==> config.mk <==
export PLATFORM = ihp-sg13g2
export DESIGN_NAME = stack_arbiter_flat
export DESIGN_NICKNAME = d
export VERILOG_FILES = /design/src/rtl/stack_pkg.sv /design/src/rtl/stack_arbiter_if.sv /design/src/rtl/stack_mem.sv /design/src/rtl/stack_arbiter.sv /design/src/flat_wrapper.sv
export SDC_FILE = /design/constraint.sdc
export NUM_CORES = 1
export LEC_CHECK = 0
export ABC_AREA = 1
export ABC_CLOCK_PERIOD_IN_PS = 1700
export BUFFER_PORTS_ARGS = -buffer_cell sg13g2_buf_2
export CORE_AREA = 18 18 242 245
export CTS_CLUSTER_DIAMETER = 50
export DETAILED_ROUTE_END_ITERATION = 10
export DIE_AREA = 0 0 260 263
export GPL_TIMING_DRIVEN = 1
export PLACE_DENSITY = 0.82
export REMOVE_ABC_BUFFERS = 1
export SYNTH_ARGS = -nofsm -noshare
export SYNTH_HDL_FRONTEND = slang
export SYNTH_SLANG_ARGS = --single-unit
==> constraint.sdc <==
create_clock -name clk -period 1.7 [get_ports clk]
set_input_delay 0.255 -clock clk [delete_from_list [all_inputs] [get_ports clk]]
set_output_delay 0.255 -clock clk [all_outputs]
set_load 0.1 [all_outputs]
==> src/rtl/stack_pkg.sv <==
// Shared definitions for the recursion stack: operation and FSM encodings,
// default geometry, and small decode helpers used by the arbiter.
package stack_pkg;

  localparam int DEF_DATA_W = 18;
  localparam int DEF_DEPTH  = 16;

  typedef enum logic [1:0] {
    OP_ILL  = 2'b00,
    OP_PUSH = 2'b01,
    OP_POP  = 2'b10,
    OP_TOP  = 2'b11
  } op_t;

  typedef enum logic [1:0] {
    ST_IDLE = 2'b00,
    ST_EXEC = 2'b01,
    ST_RESP = 2'b10
  } state_t;

  // An operation errors when it cannot be carried out against the current
  // occupancy; the unused 00 encoding always errors.
  function automatic logic op_err(input op_t op, input logic full, input logic empty);
    case (op)
      OP_PUSH:        return full;
      OP_POP, OP_TOP: return empty;
      default:        return 1'b1;
    endcase
  endfunction

  // Two-client round-robin: on contention the client not served last wins,
  // otherwise the single requester wins. Returns the granted client index.
  function automatic logic rr_pick(input logic [1:0] req, input logic last);
    if (req == 2'b11) return ~last;
    return req[1];
  endfunction

endpackage

==> src/rtl/stack_arbiter_if.sv <==
// Client-facing bus of the stack arbiter: two request/ack clients, a flush
// line and the shared status outputs.
//
// Handshake: a client raises req[i] with op/wdata and holds all three stable
// until it sees ack[i] high (a single-cycle pulse); it drops req[i] on the
// following cycle. rdata and err belong to the completing operation and are
// valid while ack is high. flush is a level request, held until empty=1.
interface stack_arbiter_if #(
  parameter int DATA_W = 18,
  parameter int DEPTH  = 16
);
  localparam int CNT_W = $clog2(DEPTH) + 1;

  logic              flush;
  logic [1:0]        req;
  logic [1:0]        op0;
  logic [1:0]        op1;
  logic [DATA_W-1:0] wdata0;
  logic [DATA_W-1:0] wdata1;
  logic [1:0]        ack;
  logic [DATA_W-1:0] rdata;
  logic              err;
  logic [CNT_W-1:0]  count;
  logic              full;
  logic              empty;

  modport master (
    output flush, req, op0, op1, wdata0, wdata1,
    input  ack, rdata, err, count, full, empty
  );

  modport slave (
    input  flush, req, op0, op1, wdata0, wdata1,
    output ack, rdata, err, count, full, empty
  );

endinterface

==> src/rtl/stack_mem.sv <==
// Stack storage: DEPTH x DATA_W registers, one synchronous write port and
// one asynchronous read port. Contents are not reset.
module stack_mem
  import stack_pkg::*;
#(
  parameter int DATA_W = DEF_DATA_W,
  parameter int DEPTH  = DEF_DEPTH,
  localparam int AW    = $clog2(DEPTH)
) (
  input  logic              clk,
  input  logic              we,
  input  logic [AW-1:0]     waddr,
  input  logic [DATA_W-1:0] wdata,
  input  logic [AW-1:0]     raddr,
  output logic [DATA_W-1:0] rdata
);

  logic [DATA_W-1:0] mem [DEPTH];

  // Write port: one entry per cycle when enabled.
  always_ff @(posedge clk) begin
    if (we) mem[waddr] <= wdata;
  end

  assign rdata = mem[raddr];

endmodule

==> src/rtl/stack_arbiter.sv <==
// Two-client stack arbiter. Each request is served in three steps: IDLE
// grants and latches the request, EXEC operates on the stack, RESP pulses
// the client's ack. DEPTH must be a power of two, at least 2, so that the
// low bits of count address the storage directly.
module stack_arbiter
  import stack_pkg::*;
#(
  parameter int DATA_W = DEF_DATA_W,
  parameter int DEPTH  = DEF_DEPTH
) (
  input  logic           clk,
  input  logic           rst,
  stack_arbiter_if.slave bus,
  output state_t         state_dbg
);

  localparam int AW    = $clog2(DEPTH);
  localparam int CNT_W = AW + 1;

  state_t            state_q, state_d;
  logic              grant_q, grant_d;
  op_t               op_q, op_d;
  logic [DATA_W-1:0] wdata_q, wdata_d;
  logic              last_q, last_d;
  logic [1:0]        ack_q, ack_d;
  logic              err_q, err_d;
  logic [DATA_W-1:0] rdata_q, rdata_d;
  logic [CNT_W-1:0]  count_q, count_d;

  logic              full;
  logic              empty;
  logic [1:0]        req_eff;
  logic              pick;
  logic              exec_err;
  logic              mem_we;
  logic [AW-1:0]     mem_waddr;
  logic [AW-1:0]     mem_raddr;
  logic [DATA_W-1:0] mem_rdata;

  assign full  = (count_q == CNT_W'(DEPTH));
  assign empty = (count_q == '0);

  // A client whose ack is on the bus right now still holds req for one more
  // cycle; masking it keeps one request from being served twice.
  assign req_eff  = bus.req & ~ack_q;
  assign pick     = rr_pick(req_eff, last_q);
  assign exec_err = op_err(op_q, full, empty);

  // Top of stack sits at count-1; wraps correctly when count == DEPTH.
  assign mem_waddr = count_q[AW-1:0];
  assign mem_raddr = count_q[AW-1:0] - 1'b1;

  stack_mem #(
    .DATA_W (DATA_W),
    .DEPTH  (DEPTH)
  ) u_mem (
    .clk   (clk),
    .we    (mem_we),
    .waddr (mem_waddr),
    .wdata (wdata_q),
    .raddr (mem_raddr),
    .rdata (mem_rdata)
  );

  // State and datapath registers; reset leaves client 1 as last served so
  // client 0 wins the first contention.
  always_ff @(posedge clk or negedge rst) begin
    if (!rst) begin
      state_q <= ST_IDLE;
      grant_q <= 1'b0;
      op_q    <= OP_ILL;
      wdata_q <= '0;
      last_q  <= 1'b1;
      ack_q   <= 2'b00;
      err_q   <= 1'b0;
      rdata_q <= '0;
      count_q <= '0;
    end else begin
      state_q <= state_d;
      grant_q <= grant_d;
      op_q    <= op_d;
      wdata_q <= wdata_d;
      last_q  <= last_d;
      ack_q   <= ack_d;
      err_q   <= err_d;
      rdata_q <= rdata_d;
      count_q <= count_d;
    end
  end

  // Next-state and datapath decode for IDLE -> EXEC -> RESP.
  always_comb begin
    state_d = state_q;
    grant_d = grant_q;
    op_d    = op_q;
    wdata_d = wdata_q;
    last_d  = last_q;
    ack_d   = 2'b00;
    err_d   = err_q;
    rdata_d = rdata_q;
    count_d = count_q;
    mem_we  = 1'b0;

    case (state_q)
      ST_IDLE: begin
        if (bus.flush) begin
          // Clear occupancy only; storage keeps its contents.
          count_d = '0;
        end else if (req_eff != 2'b00) begin
          grant_d = pick;
          op_d    = pick ? op_t'(bus.op1) : op_t'(bus.op0);
          wdata_d = pick ? bus.wdata1 : bus.wdata0;
          state_d = ST_EXEC;
        end
      end

      ST_EXEC: begin
        state_d = ST_RESP;
        err_d   = exec_err;
        rdata_d = '0;
        if (!exec_err) begin
          case (op_q)
            OP_PUSH: begin
              mem_we  = 1'b1;
              count_d = count_q + 1'b1;
            end
            OP_POP: begin
              rdata_d = mem_rdata;
              count_d = count_q - 1'b1;
            end
            OP_TOP: begin
              rdata_d = mem_rdata;
            end
            default: begin
            end
          endcase
        end
      end

      ST_RESP: begin
        ack_d[grant_q] = 1'b1;
        last_d         = grant_q;
        state_d        = ST_IDLE;
      end

      default: state_d = ST_IDLE;
    endcase
  end

  assign bus.ack   = ack_q;
  assign bus.err   = err_q;
  assign bus.rdata = rdata_q;
  assign bus.count = count_q;
  assign bus.full  = full;
  assign bus.empty = empty;
  assign state_dbg = state_q;

endmodule

==> src/flat_wrapper.sv <==
// flat-port wrapper written by rule: the top's interface ports become plain ports
module stack_arbiter_flat import stack_pkg::*;
#(
  parameter int DATA_W = DEF_DATA_W,
  parameter int DEPTH  = DEF_DEPTH
)
  (clk, rst, state_dbg, bus_flush, bus_req, bus_op0, bus_op1, bus_wdata0, bus_wdata1, bus_ack, bus_rdata, bus_err, bus_count, bus_full, bus_empty);
  stack_arbiter_if #(.DATA_W(DATA_W), .DEPTH(DEPTH)) bus_i ();
  input  logic clk;
  input  logic rst;
  output state_t state_dbg;
  input wire logic [$bits(bus_i.flush)-1:0] bus_flush;
  input wire logic [$bits(bus_i.req)-1:0] bus_req;
  input wire logic [$bits(bus_i.op0)-1:0] bus_op0;
  input wire logic [$bits(bus_i.op1)-1:0] bus_op1;
  input wire logic [$bits(bus_i.wdata0)-1:0] bus_wdata0;
  input wire logic [$bits(bus_i.wdata1)-1:0] bus_wdata1;
  output wire logic [$bits(bus_i.ack)-1:0] bus_ack;
  output wire logic [$bits(bus_i.rdata)-1:0] bus_rdata;
  output wire logic [$bits(bus_i.err)-1:0] bus_err;
  output wire logic [$bits(bus_i.count)-1:0] bus_count;
  output wire logic [$bits(bus_i.full)-1:0] bus_full;
  output wire logic [$bits(bus_i.empty)-1:0] bus_empty;
  assign bus_i.flush = bus_flush;
  assign bus_i.req = bus_req;
  assign bus_i.op0 = bus_op0;
  assign bus_i.op1 = bus_op1;
  assign bus_i.wdata0 = bus_wdata0;
  assign bus_i.wdata1 = bus_wdata1;
  assign bus_ack = bus_i.ack;
  assign bus_rdata = bus_i.rdata;
  assign bus_err = bus_i.err;
  assign bus_count = bus_i.count;
  assign bus_full = bus_i.full;
  assign bus_empty = bus_i.empty;
  stack_arbiter #(.DATA_W(DATA_W), .DEPTH(DEPTH)) u_core (.clk(clk), .rst(rst), .bus(bus_i), .state_dbg(state_dbg));
endmodule
### After elaboration in Yosys (flattened, before gate mapping)

Memory sizes are Yosys's and may differ from the RTL's.
Cells that the tools add are included.

* register bits: 50
* bits in latches: 0
* bits in writable memories: 288
* memory bits (read-only): 0
* input port bits: 45
* output and inout bits: 30
* word-level logic and storage cells: 63
* memories kept: 1

Memory list
* u_core.u_mem.mem: words 16, bits a word 18, rd ports 1, clocked after memory_dff 0, write ports 1, RTL line stack_mem.sv:18 `logic [DATA_W-1:0] mem [DEPTH];`

* add/sub/neg operators: 3
* multiply operators: 0
* divide/modulo/power cells: 0
* magnitude comparators: 2
* eq/ne operators: 12
* shift-type cells: 0
* multiplexer cells: 23
* bitwise operators: 4
* reductions and logical operators: 9

Operators by type and width (count)
* $mux W18: 3
* $pmux W5 S2: 2
* $mux W5: 2
* $mux W1: 9
* $eq A2 B2 Y1 const B: 4
* $mux W2: 4
* $ne A2 B2 Y1 const B: 3
* $add A5 B1 Y5 const B: 1
* $eq A5 B5 Y1 const B: 1
* $logic_not A5 Y1: 1
* $sub A5 B1 Y5 const B: 1
* $eq A2 B1 Y1 const B: 2
* $pmux W2 S2: 1
* $reduce_and A4 Y1: 1
* $reduce_bool A2 Y1: 2
* $sub A4 B1 Y4 const B: 1
* $ne A3 B2 Y1 const B: 1
* $reduce_and A3 Y1: 1
* $and A2 B2 Y2: 1
* $logic_not A2 Y1: 1
* $lt A1 B2 Y1 const B: 1
* $ne A2 B1 Y1 const B: 1
* $not A1 Y1: 2
* $not A2 Y2: 1
* 6 further kinds: 6

### Logic depth before layout (Yosys ltp)

Gate-level depths: netlist (run 1).

* depth after elaboration: 7
* gate-level depth with buffers: 13
* depth with buffers taken out: 10

### By module

From an unflattened synthesis (run 1), not the netlist that was laid out.

* cell total of the unflattened synthesis: 2009
* area, all modules: 30727.8 µm²

By module, submodules not included
* stack_mem: times used 1, cells an instance 1723, area each 26368.7 µm², sequential area each 14108.8 µm²
* stack_arbiter: times used 1, cells an instance 286, area each 4359.2 µm², sequential area each 2449.4 µm²

### Worst setup path after synthesis (run 1)

Ideal clock, no wire load.

* path type: flip-flop to flip-flop
* from: register u_core.count_q[2], in the netlist u_core.bus.count[2]
* to: register u_core.rdata_q[10], in the netlist u_core.bus.rdata[10]
* setup time: 120 ps
* arrival time: 1962 ps
* data required time: 1580 ps
* setup slack: -383 ps
* cell stages (with the launch flop): 10
* path buffers: 3
* period minus slack after synthesis: 2083 ps
* cell sequence: dfrbpq_1 -> buf_8 -> nor2_1 -> nand2_2 -> nor2_1 -> nor3_1 -> buf_2 -> buf_4 -> nand3_1 -> nand2_1

* elaborated cells between the ends (all ways): 7
* those cells by class: 1 x add/sub; 1 x eq/ne; 3 x mux; 1 x reduce/logical; 1 x memory

RTL lines
* start, declared: RTL line stack_arbiter.sv:28 `logic [CNT_W-1:0] count_q, count_d;`
* start signal, assigned: RTL line stack_arbiter.sv:87 `count_q <= count_d;`
* $logic_not A5 Y1: RTL line stack_arbiter.sv:41 `assign empty = (count_q == '0);`
* net bus_empty: RTL line flat_wrapper.sv:23 `output wire logic [$bits(bus_i.empty)-1:0] bus_empty;`
* $pmux W1 S2: RTL line stack_pkg.sv:24 `case (op)`
* $mux W18: RTL line stack_arbiter.sv:121 `if (!exec_err) begin`
* end signal, assigned: RTL line stack_arbiter.sv:86 `rdata_q <= rdata_d;`
* end, declared: RTL line stack_arbiter.sv:27 `logic [DATA_W-1:0] rdata_q, rdata_d;`

The timed path passes the listed nets, and every way through them passes these cells.
A chain may end at the register's enable or synchronous reset.

### Worst setup path in the final report (run 1)

* from: register u_core.count_q[1], in the netlist u_core.bus.count[1]
* to: output port bus_count[1]

RTL lines
* end, declared: RTL line flat_wrapper.sv:21 `output wire logic [$bits(bus_i.count)-1:0] bus_count;`

No word-level cell between the ends.

==> results of run 1 <==
## per-stage QoR
stage          setup TNS (ns)  setup WS [ns]  std cells  hold WS (ns)
6_report                    0         0.1005       2421        0.1104
3_3_place_gp                0         0.1061       2351        0.2491
4_1_cts                     0      0.0001641       2421       0.08664
5_1_grt              -0.01351       -0.01185       2421       0.07919
3_5_place_dp                0        0.01481       2351        0.2601
2_1_floorplan         -675.04         -2.742       2013        0.2431
## registers in the layout (all words and copies together) (netlist names)
name	flops
u_core.bus.ack	2
u_core.grant_q	1
u_core.u_mem.mem	288
u_core.op_q	2
u_core.bus.rdata	18
u_core.bus.count	5
u_core.wdata_q	18
u_core.bus.err	1
u_core.state_dbg	2
u_core.last_q	1
## cell type report
class / count / area (um2) / share of cell area (%)
Clock inverter: 10 / 59.88 / 0.1679
Multi-Input combinational cell: 1346 / 11120 / 31.18
Tie cell: 288 / 2090 / 5.862
Clock buffer: 60 / 2460 / 6.900
Timing Repair Buffer: 338 / 3135 / 8.793
Sequential cell: 338 / 16560 / 46.44
Inverter: 41 / 234.1 / 0.6565
## cell families (layout without fill, tap and decap cells)
family	count (synthesis)	after routing	synth area share [%]
AO/OA/AOI/OAI	379	379	12.11
other	1	288	0.02411
flip-flops	338	338	55.00
AND/OR/NAND/NOR	963	963	24.58
XOR/XNOR	4	4	0.1929
buffers and inverters	192	449	8.094
## power by group
part           switching (mW)  internal, mW
logic                    4.87          2.02
clock network            2.36          4.62
registers               0.572          12.9
total                    7.80          19.6
## Yosys cell counts, types with 2 or more instances
cell type,n,area share (%)
sg13g2_dfrbpq_1,338,55
sg13g2_nand3_1,141,4.2
sg13g2_nand2_1,615,15
sg13g2_xnor2_1,3,0.14
sg13g2_nor2_1,150,3.6
sg13g2_a22oi_1,59,2.1
sg13g2_inv_1,37,0.67
sg13g2_buf_16,2,0.30
sg13g2_a21oi_1,80,2.4
sg13g2_buf_8,55,4.3
sg13g2_buf_1,57,1.4
sg13g2_nand2_2,5,0.18
sg13g2_nand2b_1,4,0.12
sg13g2_a21oi_2,19,0.92
sg13g2_buf_4,12,0.58
sg13g2_nor2b_2,2,0.084
sg13g2_nor2_2,16,0.58
sg13g2_nor3_1,4,0.12
sg13g2_buf_2,25,0.75
sg13g2_nor2b_1,24,0.72
sg13g2_inv_2,3,0.072
sg13g2_o21ai_1,221,6.7
## final timing paths
check                                          from  cells past startpoint  slack, ns                    to
worst max-delay path            u_core.bus.count[1]                      6       0.10          bus_count[1]
worst min-delay path                 bus_wdata1[14]                      3       0.11    u_core.wdata_q[14]
worst max register to register  u_core.bus.count[0]                     12       0.10  u_core.bus.rdata[12]
worst min register to register       u_core.grant_q                      1       0.27     u_core.bus.ack[0]
max in group asynchronous                       rst                      3       1.04  u_core.bus.rdata[11]
min in group asynchronous                       rst                      1       0.19   u_core.bus.rdata[0]
## worst reg2reg max path: stages (launching register included)
cell and delay [ns]:
sg13g2_dfrbpq_1 0.20, sg13g2_buf_1 0.10, sg13g2_buf_1 0.21, sg13g2_buf_2 0.18, sg13g2_buf_1 0.17, sg13g2_nand3_1 0.11
sg13g2_nand2_1 0.06, sg13g2_nor2_1 0.07, sg13g2_nor2b_1 0.13, sg13g2_nor2b_1 0.06, sg13g2_nand2_1 0.05, sg13g2_nand3_1 0.10
sg13g2_nand2_1 0.04
## metal layers
metal	wire [um]	up-vias	share of wire, %	global-route usage, %
Metal1	-	7219	-	-
Metal2	33760	6570	54	32.23
Metal3	25320	580	40	16.99
Metal4	3712	2	5.9	0.2480
Metal5	2	-	0.0032	0
## timing repair
item / 4_1_cts / 5_1_grt
setup buffers: 0 / 0
pin swaps: 0 / 0
gates resized for setup: 8 / 14
setup endpoints to repair: 3 / 36
cloned: 0 / 0
==> flow_summary.json, run 1 <==
{
  "outcome": "complete, no violations",
  "wl_per_cell_um": 25.94,
  "ant_nets": 0,
  "critPathArrivalTime_ns": 1.34,
  "drive_above_1_share_pct": 10.29,
  "die_width_um": 260,
  "leakagePower_nw": 1109,
  "finClkSkew_ns": 0.004955,
  "insertion_delay_ns": 0.32,
  "drtPass1Iterations": 5,
  "tap_count": 0,
  "wl_mm": 62.79,
  "postSynthCellCount": 1877,
  "clock.fmax_mhz": 625.2,
  "maxCapViolations": 0,
  "worstPathCellList": "buf_2 > buf_2 > buf_2 > buf_2 > buf_1 > buf_8",
  "post-route-min-period_ns": 1.599,
  "tritoncts": "done",
  "period_share_pct": 94.09,
  "buffer_levels_on_the_longest_clock_path": 3,
  "timing.setup.critical_path_class": "flip-flop to primary output",
  "cts_root_buf": "sg13g2_buf_8",
  "setup_violations": 0,
  "grt_pass1_wl_mm": 97.15,
  "grt_setup_unrepaired": "yes",
  "power_density_mw_per_mm2": 767.6,
  "netlist-cell-type-count": 27,
  "cp_num_buf_inv": 6,
  "worstMarginPinSlew_ns": 0.6277,
  "initial_core_util_pct": 60.35,
  "globalRoute.totalOverflow": 0,
  "average_size_of_a_mapped_cell_um2": 16.04,
  "hp-class": "input port to flip-flop",
  "post_dp_cell_area_mm2": 0.03307,
  "cts.hold.buffers_added": 0,
  "slowest_cell_on_crit_path": "sg13g2_dfrbpq_1",
  "crit_top_cell": "sg13g2_buf_2",
  "htree_levels": 3,
  "insertedDiodeCount": 0,
  "synth_flop_cell": "sg13g2_dfrbpq_1",
  "area_growth_syn_to_layout_pct": 18.42,
  "vdd_ir_drop_max_mv": 22.06,
  "layout.cell_area.non_filler_mm2": 0.03565,
  "placement_rows": 59,
  "vertical_die_dimension_um": 263,
  "finalCoreUtilization_pct": 71.47,
  "coreArea_mm2": 0.04989,
  "groute.usage.overall_pct": 11.92,
  "synth.cell_area_mm2": 0.03011,
  "ioPinCount": 75,
  "worst-endpoint-required_ns": 1.44,
  "ys_seq_area_share_pct": 55.00,
  "design.die.area_mm2": 0.06838,
  "most_common_cell_after_layout_fill_and_taps_aside": "sg13g2_nand2_1",
  "final_max_slew_viol_count": 0,
  "cts.clk_slew.worst_paths_ns": 0.03,
  "grt_max_degree": 9,
  "first_global_vias": 14000,
  "setup.worst_path.start_class": "flip-flop",
  "tritoncts.num_buffers": 54,
  "critical_path.endpoint_type": "primary output",
  "post-dp-hpwl_mm": 47.16,
  "number_of_max_fanout_violations_in_the_final_report": 0,
  "postSynthRegisterBits": 338,
  "cts.sinks": 338,
  "relSlewSlack_pct": 74.96,
  "commonest_cells_after_routing_fill_and_taps_aside": "sg13g2_nand2_1, sg13g2_dfrbpq_1, sg13g2_tiehi",
  "post_drt_via_cell_ratio": 5.936,
  "hold_viol": 0,
  "finalWeightedCongestion": 0.4975,
  "slowest_delay_ns": 0.19,
  "cp_max_fo": 8,
  "yosysWarnings": 1,
  "drtIter0Drc": 1081,
  "layout.filler_cells": 2279,
  "via_total_after_detailed_routing": 14370,
  "critical_path.top_delay_family": "buffers and inverters",
  "buffer_ports.inserted": 74,
  "route.detailed.drc": 0,
  "nets": 2452,
  "grt_antenna_before_repair": 0,
  "report.power.total_mw": 27.37
}
No activity file was read; power rests on OpenSTA's default activity.
==> run 2: changes to the inputs <==
--- a/config.mk
+++ b/config.mk
@@ -6,14 +6,14 @@
 export NUM_CORES = 1
 export LEC_CHECK = 0
 export ABC_AREA = 1
-export ABC_CLOCK_PERIOD_IN_PS = 1700
+export ABC_CLOCK_PERIOD_IN_PS = 1400
 export BUFFER_PORTS_ARGS = -buffer_cell sg13g2_buf_2
-export CORE_AREA = 18 18 242 245
+export CORE_AREA = 18 18 253 256
 export CTS_CLUSTER_DIAMETER = 50
 export DETAILED_ROUTE_END_ITERATION = 10
-export DIE_AREA = 0 0 260 263
+export DIE_AREA = 0 0 271 274
 export GPL_TIMING_DRIVEN = 1
-export PLACE_DENSITY = 0.82
+export PLACE_DENSITY = 0.77
 export REMOVE_ABC_BUFFERS = 1
 export SYNTH_ARGS = -nofsm -noshare
 export SYNTH_HDL_FRONTEND = slang
==> constraint.sdc (replaced) <==
create_clock -name clk -period 1.4 [get_ports clk]
set_input_delay 0.21 -clock clk [delete_from_list [all_inputs] [get_ports clk]]
set_output_delay 0.21 -clock clk [all_outputs]
set_load 0.1 [all_outputs]
==> run 2 against run 1 <==
The run now ends with setup timing unresolved; routed wire length grew 3.5%; non-clock buffer count increased by 45; worst setup slack got worse by 0.13 ns; register-to-register slack worse by 0.13 ns; worst hold slack lost 0.059 ns; count of clock-buffer cells in the layout is 11 higher; clock power grew 42%; total power is 30% higher; critical path type is now flip-flop to flip-flop; largest cell class unchanged; largest power group unchanged; highest routed layer unchanged.
==> flow_summary.json, run 2 (synthesized netlist as in run 1, its figures left out) <==
{
  "outcome": "complete, but fails checks",
  "failed_checks": "setup timing",
  "critPathArrivalTime_ns": 1.63,
  "whs_path_depth": 3,
  "die_width_um": 271,
  "grt_pass1_wl_mm": 98.34,
  "setup.worst_path.start_class": "flip-flop",
  "min_delay_worst_endpoint": "u_core.wdata_q[6]",
  "worstPathCellList": "nor2_2 > nand2_2 > inv_2 > nand2_2 > nand2_2 > buf_1 > nor2_2 > nand2_1 > buf_2 > buf_1 > nand2_1 > o21ai_1",
  "reg2reg_from": "u_core.bus.count[0]",
  "commonest_cells_after_routing_fill_and_taps_aside": "sg13g2_nand2_1, sg13g2_dfrbpq_1, sg13g2_tiehi",
  "post-dp-hpwl_mm": 47.98,
  "layout.filler_cells": 2602,
  "drtPass1Iterations": 4,
  "route.detailed.drc": 0,
  "area_growth_syn_to_layout_pct": 24.11,
  "worstMarginPinSlew_ns": 0.3191,
  "post_drt_via_cell_ratio": 5.905,
  "netSwitchingPower_mw": 10.06,
  "coreArea_mm2": 0.05501,
  "cell_internal_pwr_mw": 25.49,
  "layout.cell_area.non_filler_mm2": 0.03737,
  "tritoncts": "done",
  "wl_mm": 65.01,
  "post-route-min-period_ns": 1.430,
  "fin_setup_tns_ns": -0.1820,
  "crit_top_cell": "sg13g2_nand2_2",
  "worst_setup_sp": "u_core.bus.count[0]",
  "clock.fmax_mhz": 699.4,
  "wl_per_cell_um": 26.17,
  "final_max_slew_viol_count": 0,
  "grt_max_degree": 9,
  "final_critical_path_setup_slack_ns": -0.02986,
  "period_share_pct": 102.1,
  "slowest_delay_ns": 0.21,
  "power_frac_seq_pct": 46.1,
  "groute.usage.overall_pct": 11.05,
  "swShare_pct": 28.29,
  "cts.clk_slew.worst_paths_ns": 0.03,
  "combinationalPowerShare_pct": 26.1,
  "largest_register_ffs": 288,
  "vertical_die_dimension_um": 274,
  "timing.setup.critical_path_class": "flip-flop to flip-flop",
  "relSlewSlack_pct": 87.27,
  "grt_antenna_before_repair": 0,
  "most_common_cell_after_layout_fill_and_taps_aside": "sg13g2_nand2_1",
  "clock_power_share_pct": 27.8,
  "slowest_cell_on_crit_path": "sg13g2_dfrbpq_2",
  "final_cell_count_no_fill": 2484,
  "vdd_ir_drop_max_mv": 31.94,
  "leakagePower_nw": 1361,
  "tap_count": 0,
  "largest_register": "u_core.u_mem.mem",
  "ant_nets": 0,
  "hp-class": "input port to flip-flop",
  "insertion_delay_ns": 0.34,
  "design.die.area_mm2": 0.07425,
  "cts.sinks": 338,
  "htree_levels": 3,
  "worst-endpoint-required_ns": 1.60,
  "buffer_ports.inserted": 74,
  "grt_setup_unrepaired": "yes",
  "first_global_vias": 14280,
  "number_of_max_fanout_violations_in_the_final_report": 0,
  "cp_max_fo": 8,
  "ioPinCount": 75,
  "tritoncts.num_buffers": 58,
  "drtIter0Drc": 999,
  "via_total_after_detailed_routing": 14670,
  "r2r_slack_ns": -0.03,
  "post_dp_cell_area_mm2": 0.03358,
  "place.detailed.instances": 2372,
  "globalRoute.totalOverflow": 0,
  "finalWeightedCongestion": 0.4783,
  "critical_path.endpoint_type": "flip-flop",
  "timing.rr.end": "u_core.u_mem.mem[2][6]",
  "finClkSkew_ns": 0.01127,
  "timing.hold.worst.start": "bus_wdata1[6]",
  "cts_root_buf": "sg13g2_buf_8",
  "initial_core_util_pct": 54.73,
  "setup_violations": 16,
  "placement_rows": 62,
  "insertedDiodeCount": 0,
  "hold_viol": 0,
  "power_density_mw_per_mm2": 951.4,
  "r2r_cells": 12,
  "buffer_levels_on_the_longest_clock_path": 3,
  "drive_above_1_share_pct": 15.34,
  "maxCapViolations": 0,
  "nets": 2501,
  "dp_worst_setup_slack_ns": -0.2722
}
run 2: per-stage QoR:
stage / total power, mW / hold slack [ns] / utilization [%]
after CTS: 35.03 / 0.02594 / 66.96
after global placement: 24.66 / 0.2496 / 61.04
after detailed placement: 24.90 / 0.2607 / 61.05
after global routing: 36.74 / 0.01799 / 67.93
final: 35.55 / 0.05121 / 67.93
after floorplan: 21.03 / 0.2431 / -
run 2: critical path: cells and delay by family (launching register included):
kind,cells,cell delay [ns]
and+or+nand+nor,7,0.58
buffers and inverters,4,0.45
DFF,1,0.21
AOI/OAI and AO/OA,1,0.05
run 2: power groups by stage:
| stage | sequential, mW | clock [mW] | combinational (mW) |
|---|---|---|---|
| floorplan | 17.3 | 0 | 3.75 |
| detailed placement | 16.5 | 0 | 8.42 |
| global placement | 16.4 | 0 | 8.24 |
| global route | 16.5 | 10.2 | 10.0 |
| CTS | 16.4 | 9.87 | 8.78 |
| finish | 16.4 | 9.88 | 9.27 |
run 2: layer usage:
metal / share of wire, % / wire (um) / vias up / global-route usage, %
Metal4: 5.1 / 3311 / 11 / 0.2670
Metal5: 0.11 / 72 / - / 0
Metal1: - / - / 7343 / -
Metal3: 42 / 27180 / 490 / 17.12
Metal2: 53 / 34450 / 6825 / 27.84
run 2: layout make-up:
type | count | area [um2] | share of cell area [%]
flip-flops and latches | 338 | 16560 | 44.32
multi-input cells | 1346 | 11180 | 29.92
repair buffers | 383 | 4235 | 11.33
clock buffers | 71 | 2938 | 7.861
tie cells | 288 | 2090 | 5.594
inverters | 41 | 246.8 | 0.6604
clock inverters | 17 | 116.1 | 0.3108
run 2: worst max path at each step:
stage | to | slack (ns) | cells after the start
2_1_floorplan | u_core.u_mem.mem[13][0] | -3.04 | 6
3_3_place_gp | u_core.u_mem.mem[15][1] | -0.03 | 7
3_5_place_dp | u_core.bus.rdata[2] | -0.27 | 15
4_1_cts | u_core.bus.rdata[5] | -0.004 | 10
5_1_grt | u_core.bus.rdata[12] | -0.12 | 11
6_report | u_core.u_mem.mem[2][6] | -0.03 | 12
run 2: repair_timing:
| action | in CTS | in global routing |
|---|---|---|
| hold buffers | 0 | 0 |
| setup buffers | 1 | 23 |
| setup endpoints to repair | 40 | 177 |
| pin swaps | 2 | 9 |
| hold endpoints to repair | 0 | 0 |
| gates resized for setup | 44 | 77 |
==> run 3: changes to the inputs <==
--- a/config.mk
+++ b/config.mk
@@ -6,14 +6,14 @@
 export NUM_CORES = 1
 export LEC_CHECK = 0
 export ABC_AREA = 1
-export ABC_CLOCK_PERIOD_IN_PS = 1400
+export ABC_CLOCK_PERIOD_IN_PS = 1700
 export BUFFER_PORTS_ARGS = -buffer_cell sg13g2_buf_2
-export CORE_AREA = 18 18 253 256
+export CORE_AREA = 18 18 235 238
 export CTS_CLUSTER_DIAMETER = 50
 export DETAILED_ROUTE_END_ITERATION = 10
-export DIE_AREA = 0 0 271 274
+export DIE_AREA = 0 0 253 256
 export GPL_TIMING_DRIVEN = 1
-export PLACE_DENSITY = 0.77
+export PLACE_DENSITY = 0.85
 export REMOVE_ABC_BUFFERS = 1
 export SYNTH_ARGS = -nofsm -noshare
 export SYNTH_HDL_FRONTEND = slang
==> constraint.sdc (replaced) <==
create_clock -name clk -period 1.7 [get_ports clk]
set_input_delay 0.255 -clock clk [delete_from_list [all_inputs] [get_ports clk]]
set_output_delay 0.255 -clock clk [all_outputs]
set_load 0.1 [all_outputs]
==> run 3 against run 2 <==
The flow now finishes without violations; highest routed layer unchanged; first-iteration DRC count rose by 7.4%; via count grew 1.0%; largest cell class unchanged; sequential share of layout area increased by 2.0 points; global-route usage up 1.7 points; count of clock-buffer cells in the layout is 9 lower; final area is 4.3% lower; worst hold slack gained 0.060 ns; die area fell by 13%; maximum frequency shrank 13%; routed wire length fell by 1.8%; register-to-register slack improved by 0.08 ns.
==> flow_summary.json, run 3 (synthesized netlist as in run 1, its figures left out) <==
{
  "insertedDiodeCount": 0,
  "outcome": "complete, no violations",
  "critPathArrivalTime_ns": 1.83,
  "post-route-min-period_ns": 1.650,
  "fin_hold_ws_ns": 0.1111,
  "post_drt_via_cell_ratio": 6.097,
  "nets": 2456,
  "insertion_delay_ns": 0.33,
  "commonest_cells_after_routing_fill_and_taps_aside": "sg13g2_nand2_1, sg13g2_dfrbpq_1, sg13g2_tiehi",
  "coreArea_mm2": 0.04664,
  "buffer_levels_on_the_longest_clock_path": 3,
  "setup.worst_path.start_class": "flip-flop",
  "route.detailed.drc": 0,
  "wl_mm": 63.82,
  "area_growth_syn_to_layout_pct": 18.75,
  "htree_levels": 3,
  "groute.usage.overall_pct": 12.80,
  "placement_rows": 57,
  "cts.sinks": 338,
  "finClkSkew_ns": 0.01258,
  "cp_max_fo": 8,
  "drive_above_1_share_pct": 10.91,
  "finalWeightedCongestion": 0.4734,
  "grt_antenna_before_repair": 0,
  "drtIter0Drc": 1073,
  "most_common_cell_after_layout_fill_and_taps_aside": "sg13g2_nand2_1",
  "clock.fmax_mhz": 606.1,
  "ioPinCount": 75,
  "wl_per_cell_um": 26.26,
  "cts_root_buf": "sg13g2_buf_8",
  "power_density_mw_per_mm2": 772.2,
  "worst-endpoint-required_ns": 1.88,
  "tritoncts": "done",
  "grt_pass1_wl_mm": 98.60,
  "via_total_after_detailed_routing": 14820,
  "hold_viol": 0,
  "number_of_max_fanout_violations_in_the_final_report": 0,
  "tap_count": 0,
  "report.power.total_mw": 27.61,
  "post-dp-hpwl_mm": 47.50,
  "vertical_die_dimension_um": 256,
  "relSlewSlack_pct": 88.01,
  "final_max_slew_viol_count": 0,
  "largest_register": "u_core.u_mem.mem",
  "drtPass1Iterations": 5,
  "leakagePower_nw": 926.9,
  "initial_core_util_pct": 64.55,
  "die_width_um": 253,
  "worstMarginPinSlew_ns": 0.3007,
  "critical_path.endpoint_type": "flip-flop",
  "setup_violations": 0,
  "final_cell_count_no_fill": 2430,
  "finalCoreUtilization_pct": 76.65,
  "tritoncts.num_buffers": 57,
  "place.detailed.instances": 2348,
  "hp-class": "input port to flip-flop",
  "globalRoute.totalOverflow": 0,
  "buffer_ports.inserted": 74,
  "period_share_pct": 97.06,
  "design.die.area_mm2": 0.06477,
  "grt_max_degree": 9,
  "maxCapViolations": 0,
  "cts.clk_slew.worst_paths_ns": 0.03,
  "grt_setup_unrepaired": "yes",
  "timing.setup.critical_path_class": "flip-flop to flip-flop",
  "ant_nets": 0,
  "largest_register_ffs": 288,
  "first_global_vias": 14260,
  "vdd_ir_drop_max_mv": 14.45
}
-- run 3: worst paths after layout --
check	startpoint	to	slack, ns	cells after the start
min in group asynchronous	rst	u_core.op_q[0]	0.20	1
hold / removal	bus_wdata1[7]	u_core.wdata_q[7]	0.11	3
setup / recovery	u_core.bus.count[2]	u_core.u_mem.mem[11][3]	0.05	11
setup reg to reg	u_core.bus.count[2]	u_core.u_mem.mem[11][3]	0.05	11
max in group asynchronous	rst	u_core.wdata_q[8]	1.02	3
hold reg to reg	u_core.grant_q	u_core.bus.ack[0]	0.27	1
-- run 3: worst max-delay path, cell delays in order (launching register included) --
cell,delay [ns]
sg13g2_dfrbpq_1,0.18
sg13g2_nor2_1,0.18
sg13g2_nand2_2,0.16
sg13g2_inv_2,0.05
sg13g2_nand2_2,0.06
sg13g2_nand2_2,0.13
sg13g2_nor2_2,0.08
sg13g2_nand2_1,0.06
sg13g2_buf_1,0.23
sg13g2_buf_1,0.22
sg13g2_nand2_1,0.09
sg13g2_o21ai_1,0.06
-- run 3: timing repair --
| item | 4_1_cts | 5_1_grt |
|---|---|---|
| setup endpoints to repair | 1 | 79 |
| resized for setup | 3 | 19 |
| setup buffers | 0 | 4 |
| hold buffers | 0 | 0 |
-- run 3: layer usage --
metal	wire, um	up-vias	share of wire (%)	global-route usage, %
Metal1	-	7227	-	-
Metal2	33260	6902	52	33.68
Metal3	26280	674	41	18.73
Metal4	4213	12	6.6	0.6010
Metal5	67	-	0.10	0
-- run 3: layout make-up --
cell class	instances	area (um2)
repair buffers	339	3110
multi-input cells	1346	11120
inverters	41	235.9
flip-flops and latches	338	16560
clock buffers	62	2529
clock inverters	16	108.9
tie cells	288	2090
fillers	1908	10890
-- run 3: where the power goes --
group / switching [mW] / internal [mW]
logic: 4.95 / 1.94
registers: 0.566 / 12.9
clock network: 2.45 / 4.77
-- run 3: stage by stage --
step | instance area (um2) | setup TNS (ns) | worst slack, ns
global route | 35750 | -0.03479 | -0.01302
CTS | 35670 | 0 | 0.04789
finish | 35750 | 0 | 0.05002
global placement | 33020 | 0 | 0.05478
floorplan | 29990 | -675.04 | -2.742
detailed placement | 33020 | 0 | 0.05045
